===== src/rtl/load_store_unit.sv =====
// Load/store unit for a RISC-V style core. A byte/halfword store is a
// read-modify-write on a word-wide memory; loads are sign- or zero-extended.
module load_store_unit #(
  parameter int MEM_WORDS = 256
) (
  input  logic        clk,
  input  logic        rst_n,
  input  logic        req_valid,
  output logic        req_ready,
  input  logic        req_we,
  input  logic [2:0]  req_funct3,
  input  logic [31:0] req_addr,
  input  logic [31:0] req_wdata,
  output logic        resp_valid,
  input  logic        resp_ready,
  output logic [31:0] resp_rdata,
  output logic        resp_err,
  output logic        MemRead,
  output logic        MemWrite,
  output logic [31:0] mem_addr,
  output logic [31:0] mem_wdata,
  input  logic [31:0] mem_rdata
);

  localparam logic [2:0] S_IDLE = 3'd0;
  localparam logic [2:0] S_LD   = 3'd1;
  localparam logic [2:0] S_RMW  = 3'd2;
  localparam logic [2:0] S_WR   = 3'd3;
  localparam logic [2:0] S_DONE = 3'd4;
  localparam logic [2:0] S_ERR  = 3'd5;

  localparam logic [31:0] ADDR_LIM = 32'(MEM_WORDS * 4);

  logic [2:0]  r_state;
  logic        r_we;
  logic [2:0]  r_funct3;
  logic [31:0] r_addr;
  logic [31:0] r_wdata;
  logic [31:0] r_merge;
  logic [31:0] r_rdata;

  logic        w_legal;
  logic        w_misal;
  logic        w_err;
  logic [7:0]  w_byte;
  logic [15:0] w_half;
  logic [31:0] w_load;
  logic [31:0] w_wdata;

  // Unsigned variants only exist for loads.
  always_comb begin
    w_legal = 1'b0;
    case (req_funct3)
      3'b000, 3'b001, 3'b010: w_legal = 1'b1;
      3'b100, 3'b101:         w_legal = !req_we;
      default:                w_legal = 1'b0;
    endcase
  end

  assign w_misal = ((req_funct3[1:0] == 2'b01) && req_addr[0]) ||
                   ((req_funct3[1:0] == 2'b10) && (req_addr[1:0] != 2'b00));
  assign w_err   = !w_legal || w_misal || (req_addr >= ADDR_LIM);

  assign w_byte = mem_rdata[{r_addr[1:0], 3'b000} +: 8];
  assign w_half = r_addr[1] ? mem_rdata[31:16] : mem_rdata[15:0];

  always_comb begin
    w_load = mem_rdata;
    case (r_funct3)
      3'b000:  w_load = {{24{w_byte[7]}}, w_byte};
      3'b001:  w_load = {{16{w_half[15]}}, w_half};
      3'b100:  w_load = {24'd0, w_byte};
      3'b101:  w_load = {16'd0, w_half};
      default: w_load = mem_rdata;
    endcase
  end

  always_comb begin
    w_wdata = r_merge;
    case (r_funct3[1:0])
      2'b00:   w_wdata[{r_addr[1:0], 3'b000} +: 8] = r_wdata[7:0];
      2'b01:   w_wdata[{r_addr[1], 4'b0000} +: 16] = r_wdata[15:0];
      default: w_wdata = r_wdata;
    endcase
  end

  always_ff @(posedge clk or negedge rst_n) begin
    if (!rst_n) begin
      r_state  <= S_IDLE;
      r_we     <= 1'b0;
      r_funct3 <= 3'd0;
      r_addr   <= 32'd0;
      r_wdata  <= 32'd0;
      r_merge  <= 32'd0;
      r_rdata  <= 32'd0;
    end else begin
      case (r_state)
        S_IDLE: if (req_valid) begin
          r_we     <= req_we;
          r_funct3 <= req_funct3;
          r_addr   <= req_addr;
          r_wdata  <= req_wdata;
          r_rdata  <= 32'd0;
          if (w_err)                      r_state <= S_ERR;
          else if (!req_we)               r_state <= S_LD;
          else if (req_funct3 == 3'b010)  r_state <= S_WR;
          else                            r_state <= S_RMW;
        end
        S_LD: begin
          r_rdata <= w_load;
          r_state <= S_DONE;
        end
        S_RMW: begin
          r_merge <= mem_rdata;
          r_state <= S_WR;
        end
        S_WR:           r_state <= S_DONE;
        S_DONE, S_ERR:  if (resp_ready) r_state <= S_IDLE;
        default:        r_state <= S_IDLE;
      endcase
    end
  end

  // Strobes come from state only; the async state reset kills MemWrite at once.
  assign MemRead    = (r_state == S_LD) || (r_state == S_RMW);
  assign MemWrite   = (r_state == S_WR);
  assign mem_addr   = {r_addr[31:2], 2'b00};
  assign mem_wdata  = MemWrite ? w_wdata : 32'd0;
  assign req_ready  = (r_state == S_IDLE);
  assign resp_valid = (r_state == S_DONE) || (r_state == S_ERR);
  assign resp_err   = (r_state == S_ERR);
  assign resp_rdata = (r_state == S_DONE) ? r_rdata : 32'd0;

endmodule

===== config.mk =====
export PLATFORM = ihp-sg13g2
export DESIGN_NAME = load_store_unit
export DESIGN_NICKNAME = d
export VERILOG_FILES = /design/src/rtl/load_store_unit.sv
export SDC_FILE = /design/constraint.sdc
export NUM_CORES = 1
export LEC_CHECK = 0
export ABC_AREA = 1
export BUFFER_PORTS_ARGS = -buffer_cell sg13g2_buf_2
export CORE_MARGIN = 35
export CORE_UTILIZATION = 50
export DETAILED_ROUTE_END_ITERATION = 12
export PLACE_DENSITY_LB_ADDON = 0.2
export SLEW_MARGIN = 20
export SYNTH_ARGS = -nofsm -noshare
export SYNTH_HDL_FRONTEND = slang
export SYNTH_SLANG_ARGS = --single-unit

===== constraint.sdc =====
create_clock -name clk -period 1.2 [get_ports clk]
set_input_delay 0.06 -clock clk [delete_from_list [all_inputs] [get_ports clk]]
set_output_delay 0.06 -clock clk [all_outputs]
set_load 0.05 [all_outputs]

==> run_results.csv, run 1 <==
group,metric,value,unit
cells_and_area,fin_area,21400,um^2
logic_synthesis,synth_cell_types,23,
worst_setup_path,reg2reg_to,"r_rdata[29]",
clock_network,cts_buffers,49,
logic_synthesis,synth_compound_area_frac,0.0939,
logic_synthesis,synth_mux_area_frac,0.105,
timing,maxSlewHeadroom,0.892,
global_route,grtUsageTotal,0.102,
drt,viasPerCell,6.25,
logic_synthesis,yosys.area_share.simple,0.209,
floorplan,die_area,53400,um^2
floorplan,num_tap_cells,0,
timing,setup_violations,160,
clock_network,clock_latency,0.38,ns
global_route,grt-ovfl-total,0,
worst_setup_path,crit_type,"reg -> out",
clock_network,htreeDepth,5,
floorplan,start_util,0.521,
timing,worst_slack,-0.301,ns
drt,num_vias,8000,
place,place.port_buffers,202,
status,failed_checks,"max-fanout violations, negative setup slack",
worst_setup_path,crit_path_cell_trace,"nor2_2, buf_2, inv_4, nor2_2, buf_8, a22oi_1, a21oi_2, buf_8",
worst_setup_path,crit_fanout,6,
drt,drt_iter0_drc,719,
clock_network,clk_path_buf_depth,3,
global_route,grt.metal2_usage,0.259,
cells_and_area,final_cell_mix,"186 x nand2_1, 164 x buf_2, 140 x buf_8, 127 x dfrbpq_1, 103 x dlygate4sd3_1",
logic_synthesis,yosys-top-cells-area,"dfrbpq_1 51%, nand2_1 12%, mux2_1 10%",
worst_setup_path,worstPathArrival,1.44,ns
drt,routed_wl,46.4,mm
drt,firstDrtPassIters,5,
timing,fmax,0.666,GHz
timing,rsz0062_at_grt,"true",
place,pre_cts_slack,-0.161,ns
global_route,grt_max_degree,17,
drt,drtAntennaViolNets,0,
worst_setup_path,rr_worst_depth,12,
global_route,grt_pass1_vias,7652,
logic_synthesis,synth_top_area_frac,0.505,
timing,fin_setup_tns,-17.80,ns
clock_network,path_clk_slew,0.03,ns
global_route,grt_use_metal3,0.154,
cells_and_area,nets,1381,
worst_setup_path,ff2ff_setup_slack,-0.25,ns
hold_path,hold_path_depth,4,
cells_and_area,drive_gt1_frac,0.381,
global_route,grt_pass1_wl,61.2,mm
hold_path,hold_start,"req_wdata[4]",
drt,drc,0,
logic_synthesis,yosysSeqAreaShare,0.505,
timing,hold_viol,0,
hold_path,min_to,"r_wdata[4]",
logic_synthesis,synthCells,816,
worst_setup_path,cp-start-kind,"register",
worst_setup_path,endpoint_kind,"primary output",
floorplan,core_area,24900,um^2
floorplan,io_pins,205,
cells_and_area,final_common_cell,"nand2_1",
floorplan,die_width,231,um
global_route,top_usage_layer,"Metal2",
timing,finClkSkew,0.0127,ns
worst_setup_path,worst_ep_required_time,1.14,ns
logic_synthesis,yosysWarnings,1,
place,hpwl,29.2,mm
logic_synthesis,synth_area,13000,um^2
hold_path,hp-class,"in -> reg",
timing,drv_fanout,1,
logic_synthesis,synth-main-ff-cell,"dfrbpq_1",
clock_network,cts_tree,"done",
floorplan,fp-row-count,41,
cells_and_area,syn2layout_area_growth,64.9,%
logic_synthesis,synth-seq-cells,134,
power_and_ir_drop,power_density,1180,nW/um^2
global_route,antenna_found_initial,0,
place,dpl-instance-area,15200,um^2
clock_network,clkSinkCount,134,
floorplan,die_height,231,um
power_and_ir_drop,peakVddDrop,25.7,mV
global_route,metal4_usage,0.00434,
timing,drv_slew,0,
clock_network,clock-root-buffer,"buf_8",
logic_synthesis,synth_xor_area_frac,0,
worst_setup_path,r2r_start,"r_funct3[1]",
logic_synthesis,synth_comb_area_leader,"simple AND/OR/NAND/NOR gates",
logic_synthesis,synth.avg_cell_area,15.9,um^2
status,status,"finished, violations left",
logic_synthesis,yosysTopAreaCell,"dfrbpq_1",
timing,timing.final.crit_share,1.25,
worst_setup_path,cp_slowest_cell,"dfrbpq_2",
power_and_ir_drop,p_leak,519,nW
power_and_ir_drop,finalPower,25.3,mW
cells_and_area,final_util,0.859,
place,gp_congestion,0.585,
timing,period_needed,1.50,ns
drt,wl_per_cell,36.2,um
worst_setup_path,cpPeakStageDelay,0.22,ns
timing,tightest_slew,0.270,ns
run,cap_violations,0,
cells_and_area,n_antenna_cell,0,
[layout make-up]
cell class              count  area [um^2]
repair buffers            486         7190
flip-flops and latches    134         6580
multi-input cells         551         5760
fillers                   711         3500
clock buffers              49         1500
inverters                  53          347
clock inverters             6         32.7
tie cells                   2         14.5
[through the flow]
stage | hold WS [ns] | std cells
2_1_floorplan | 0.157 | 817
3_3_place_gp | 0.243 | 1052
3_5_place_dp | 0.245 | 1054
4_1_cts | 0.209 | 1253
5_1_grt | 0.216 | 1281
6_report | 0.245 | 1281
[critical path, delay by kind of cell (launching register included)]
kind | cells | cell delay (ns)
and+or+nand+nor | 2 | 0.23
DFF | 1 | 0.22
buffers and inverters | 4 | 0.40
AOI/OAI and AO/OA | 2 | 0.21
[how the worst max path moves through the flow]
| stage | slack [ns] | end | startpoint |
|---|---|---|---|
| floorplan | -0.04 | mem_wdata[11] | r_state[0] |
| global placement | 0.03 | mem_wdata[28] | r_funct3[1] |
| detailed placement | -0.16 | r_addr[10] | r_state[2] |
| CTS | -0.21 | mem_wdata[12] | r_funct3[1] |
| global route | -0.35 | mem_wdata[29] | r_funct3[1] |
| finish | -0.30 | mem_wdata[10] | r_funct3[1] |
[report_power, final]
group / total [mW] / switching (mW) / internal [mW]
Sequential: 9.05 / 0.801 / 8.25
Combinational: 10.6 / 5.49 / 5.08
Clock: 5.72 / 1.75 / 3.96
Total: 25.3 / 8.04 / 17.3
[cells in the mapped netlist (11+ instances only)]
master	instances
mux2_1	75
dfrbpq_1	134
nor2b_1	34
nor2_1	49
nand3_1	28
a21oi_1	49
nand2b_1	11
nand2_1	208
inv_1	49
buf_1	51
o21ai_1	54
buf_8	11
a22oi_1	20
[per-layer routing]
metal	vias up	wire, um
Metal1	3677	-
Metal2	3873	23900
Metal3	435	19100
Metal4	15	3260
Metal5	-	43
[flip-flops by register name (all words and copies together) (netlist names)]
name	count
r_merge	32
r_rdata	32
r_wdata	32
r_funct3	3
r_state	3
r_addr	32
[kinds of logic (layout without fill, tap and decap cells)]
logic type,after synthesis,after routing
buffers and inverters,130,594
AOI/OAI and AO/OA,128,128
and+or+nand+nor,348,348
muxes,75,75
DFF,134,134
other,1,2
[timing repair]
action | CTS | global route
hold buffers | 103 | 0
setup buffers | 42 | 42
gates resized for setup | 278 | 114
setup endpoints to repair | 76 | 146
hold endpoints to repair | 123 | 0
pin swaps | 26 | 39
Note: power is estimated with default switching activity, not from simulation.
==> inputs of run 2 (changes only) <==
- CTS_CLUSTER_DIAMETER: default -> 80
- SKIP_LAST_GASP: default -> 1
- clock period: 1.2 -> 1.73 ns (I/O delays scaled with it)
==> run 2 against run 1 <==
Compared with the run above:
- the flow finishes with violations (max-fanout violations)
- first-iteration DRC count fell by 40%
- largest cell class is now sequential cells
- highest routed layer is now Metal4
- largest power group is now registers
- via count fell by 15%
- worst setup slack gained 0.42 ns
- worst hold slack worse by 0.16 ns
==> run_results.csv, run 2 (synthesis gave the netlist of run 1 again) <==
group,metric,value,unit
drt,wl_per_cell,31.5,um
drt,viasPerCell,5.69,
clock_network,clock_latency,0.37,ns
global_route,grt_pass1_wl,54.5,mm
timing,drv_slew,0,
cells_and_area,nets,1301,
worst_setup_path,worst_ep_required_time,1.64,ns
cells_and_area,final_common_cell,"nand2_1",
hold_path,hold_path_depth,6,
worst_setup_path,crit_cells,7,
floorplan,fp-row-count,41,
clock_network,clk_path_buf_depth,3,
drt,dr_wl_metal3,17.8,mm
timing,period_needed,1.61,ns
floorplan,core_area,24900,um^2
drt,drtAntennaViolNets,0,
floorplan,die_height,231,um
power_and_ir_drop,power_density,823,nW/um^2
cells_and_area,stdcell_count,1201,
clock_network,cts_tree,"done",
drt,wl_metal2,19.0,mm
floorplan,io_pins,205,
timing,hold_ws,0.0834,ns
worst_setup_path,cpPeakStageDelay,0.22,ns
clock_network,path_clk_slew,0.02,ns
worst_setup_path,rr_worst_depth,11,
status,status,"finished, violations left",
worst_setup_path,cpLargestDelayFamily,"buffers and inverters",
cells_and_area,final_cell_mix,"207 x nand2_1, 206 x buf_2, 132 x dfrbpq_1, 102 x dlygate4sd3_1, 90 x buf_1",
global_route,antenna_found_initial,0,
drt,firstDrtPassIters,5,
worst_setup_path,worstPathArrival,1.53,ns
run,cap_violations,0,
global_route,grt_max_degree,17,
drt,num_vias,6830,
floorplan,num_tap_cells,0,
floorplan,die_area,53400,um^2
global_route,grt-ovfl-total,0,
timing,fin_setup_tns,0,ns
place,hpwl,28.6,mm
timing,timing.final.crit_share,0.933,
status,failed_checks,"max-fanout violations",
worst_setup_path,endpoint_kind,"primary output",
timing,fmax,0.620,GHz
global_route,grtUsageTotal,0.0905,
timing,hold_viol,0,
place,place_inst,1032,
drt,wl_metal4,1.08,mm
worst_setup_path,crit_type,"reg -> out",
floorplan,die_width,231,um
timing,tightest_slew,0.299,ns
global_route,grt_pass1_vias,7254,
timing,setup_violations,0,
timing,maxSlewHeadroom,0.881,
place,place.port_buffers,202,
power_and_ir_drop,peakVddDrop,13.7,mV
clock_network,clkSinkCount,134,
clock_network,clock-root-buffer,"buf_8",
place,gp_congestion,0.595,
cells_and_area,fill_cells,1077,
cells_and_area,fin_area,18100,um^2
worst_setup_path,cp-start-kind,"register",
drt,routed_wl,37.8,mm
cells_and_area,syn2layout_area_growth,39.2,%
timing,drv_fanout,1,
hold_path,hp-class,"in -> reg",
worst_setup_path,cp_slowest_cell,"dfrbpq_1",
worst_setup_path,path_buf_inv,2,
power_and_ir_drop,p_leak,600,nW
clock_network,cts_buffers,49,
timing,rsz0062_at_grt,"false",
place,dpl-instance-area,14700,um^2
worst_setup_path,crit_path_cell_trace,"nor2_2, nand2_2, buf_1, o21ai_1, nor2_1, a21oi_1, buf_2",
drt,drt_iter0_drc,429,
power_and_ir_drop,finalPower,14.9,mW
worst_setup_path,crit_fanout,8,
cells_and_area,drive_gt1_frac,0.240,
timing,finClkSkew,0.00790,ns
cells_and_area,n_antenna_cell,0,
drt,drc,0,
floorplan,start_util,0.521,
clock_network,htreeDepth,5,
-- run 2: final timing paths --
path | startpoint | to | slack [ns]
worst max-delay path | r_funct3[1] | mem_wdata[28] | 0.12
worst min-delay path | resp_ready | r_state[0] | 0.08
worst max register to register | r_state[2] | r_wdata[12] | 0.23
worst min register to register | r_rdata[22] | r_rdata[22] | 0.29
max in group asynchronous | rst_n | r_rdata[20] | 1.23
min in group asynchronous | rst_n | r_addr[24] | 0.09
-- run 2: worst register-to-register path, stage by stage (launching register included) --
cell      delay (ns)
dfrbpq_1        0.22
nor2_2          0.09
inv_1           0.07
nor2_2          0.09
inv_1           0.07
nor2_2          0.08
buf_8           0.09
buf_8           0.08
buf_8           0.07
buf_1           0.21
buf_8           0.15
mux2_1          0.16
-- run 2: stage by stage --
stage,utilization,setup WS [ns]
6_report,0.726,0.117
5_1_grt,0.726,0.00921
4_1_cts,0.720,0.00956
3_5_place_dp,0.591,0.132
3_3_place_gp,0.591,0.277
2_1_floorplan,-,0.463
-- run 2: cell type report --
cell class	instances	area (um^2)	share of cell area
flip-flops and latches	134	6570	0.363
multi-input cells	551	5320	0.294
clock buffers	49	1500	0.0832
repair buffers	406	4340	0.240
tie cells	2	14.5	0.000803
clock inverters	6	32.7	0.00181
inverters	53	305	0.0169
-- run 2: where the power goes --
group | internal, mW | switching, mW
sequential | 5.71 | 0.510
combinational | 1.84 | 2.90
clock | 2.75 | 1.15
-- run 2: metal layers --
metal / vias to the layer above / GRT usage / share of wire
Metal1: 3511 / - / -
Metal3: 154 / 0.154 / 0.47
Metal4: 0 / 0.00142 / 0.028
Metal5: - / 0 / 0
Metal2: 3165 / 0.212 / 0.50
-- run 2: repair_timing --
| action | in CTS | in global routing |
|---|---|---|
| hold endpoints to repair | 103 | 0 |
| hold buffers | 102 | 0 |
| setup buffers | 0 | 12 |
| endpoints found under the setup margin | 19 | 59 |
| resized for setup | 1 | 13 |
| pin swaps | 0 | 4 |
==> inputs of run 3 (changes only) <==
- CORE_UTILIZATION: 50 -> 58
- SKIP_CTS_REPAIR_TIMING: default -> 1
==> run 3 against run 2 <==
Compared with the run above:
- critical endpoint is now mem_wdata[29]
- the flow still finishes with violations (max-fanout violations)
- sequential share of layout area rose by 0.23 points
- largest cell class unchanged
- routed wire length up 6.5%
- non-clock buffer count down 8
==> run_results.csv, run 3 (synthesis gave the netlist of run 1 again) <==
group,metric,value,unit
status,status,"finished, violations left",
status,failed_checks,"max-fanout violations",
floorplan,die_width,220,um
power_and_ir_drop,power_density,836,nW/um^2
place,hpwl,28.3,mm
drt,drt_iter0_drc,570,
cells_and_area,final_common_cell,"nand2_1",
clock_network,clk_path_buf_depth,3,
timing,maxSlewHeadroom,0.871,
cells_and_area,nets,1293,
floorplan,start_util,0.606,
worst_setup_path,crit_fanout,8,
global_route,grt_pass1_vias,6632,
place,place_inst,1034,
timing,worst_slack,0.0317,ns
floorplan,die_height,220,um
power_and_ir_drop,peakVddDrop,19.0,mV
floorplan,die_area,48300,um^2
floorplan,core_area,21400,um^2
timing,setup_violations,0,
clock_network,clock-root-buffer,"buf_8",
drt,num_vias,7440,
worst_setup_path,endpoint_kind,"primary output",
hold_path,hp-class,"in -> reg",
cells_and_area,drive_gt1_frac,0.236,
place,dpl-instance-area,14700,um^2
worst_setup_path,r2r_start,"r_state[2]",
timing,drv_slew,0,
worst_setup_path,worst_ep_required_time,1.64,ns
drt,drtAntennaViolNets,0,
power_and_ir_drop,p_leak,401,nW
run,cap_violations,0,
cells_and_area,final_util,0.837,
timing,timing.final.crit_share,0.982,
timing,hold_viol,0,
worst_setup_path,cp-start-kind,"register",
global_route,grt-ovfl-total,0,
drt,drc,0,
clock_network,clkSinkCount,134,
global_route,antenna_found_initial,1,
clock_network,clock_latency,0.37,ns
place,gp_congestion,0.603,
global_route,grt_pass1_wl,49.7,mm
drt,routed_wl,40.3,mm
timing,period_needed,1.70,ns
clock_network,path_clk_slew,0.03,ns
timing,finClkSkew,0.00595,ns
place,place.port_buffers,202,
clock_network,cts_buffers,49,
clock_network,cts_tree,"done",
cells_and_area,syn2layout_area_growth,38.2,%
global_route,grt_max_degree,17,
place,pre_cts_slack,0.322,ns
floorplan,num_tap_cells,0,
clock_network,htreeDepth,5,
power_and_ir_drop,finalPower,15.0,mW
global_route,grtUsageTotal,0.0926,
cells_and_area,fin_area,18000,um^2
cells_and_area,stdcell_count,1193,
cells_and_area,n_antenna_cell,0,
floorplan,io_pins,205,
floorplan,fp-row-count,38,
timing,rsz0062_at_grt,"true",
worst_setup_path,worstPathArrival,1.61,ns
worst_setup_path,crit_type,"reg -> out",
cells_and_area,final_cell_mix,"207 x nand2_1, 206 x buf_2, 134 x dfrbpq_1, 102 x dlygate4sd3_1, 86 x buf_1",
drt,firstDrtPassIters,5,
hold_path,hold_start,"resp_ready",
timing,fmax,0.589,GHz
worst_setup_path,crit_start,"r_funct3[0]",
worst_setup_path,ff2ff_setup_slack,0.24,ns
timing,drv_fanout,1,
drt,viasPerCell,6.24,
timing,tightest_slew,0.323,ns
drt,wl_per_cell,33.7,um
run 3: cell count changes in the layout (fill, tap and decap cells not counted), sizes merged:
cell	previous run	this run
buf	353	345
run 3: stage by stage:
stage               TNS (ns)  hold slack [ns]
detailed placement         0            0.268
floorplan                  0            0.184
global route          -0.170            0.149
finish                     0            0.126
CTS                  -0.0606           -0.117
global placement           0            0.267
run 3: worst max-delay path, cell delays in order (launching register included):
cell and delay [ns]:
dfrbpq_1 0.24, inv_1 0.14, nor2_2 0.17, inv_1 0.08, buf_1 0.16, nor2b_1 0.11
nor2_1 0.07, a21oi_1 0.09, buf_2 0.18
run 3: layer usage:
layer,wire (um),vias to the layer above,GRT usage
Metal5,67,-,0
Metal2,20600,3486,0.222
Metal4,2720,9,0
Metal3,16900,445,0.155
Metal1,-,3500,-
run 3: worst paths after layout:
check	to	cells after the start
setup / recovery	mem_wdata[29]	8
hold / removal	r_state[0]	6
setup reg to reg	r_addr[9]	8
hold reg to reg	r_rdata[17]	2
max in group asynchronous	r_addr[7]	3
min in group asynchronous	r_rdata[27]	2
run 3: where the power goes:
part	internal, mW	total, mW	switching, mW
combinational	1.79	4.83	3.04
clock	2.75	3.93	1.18
sequential	5.71	6.25	0.538
total	10.2	15.0	4.76
run 3: area by class of cell:
class	instances	area [um^2]
clock buffer	49	1500
clock inverter	6	32.7
fill	734	3490
inverter	53	299
multi-input combinational	551	5320
sequential	134	6560
tie	2	14.5
timing repair buffer	398	4230
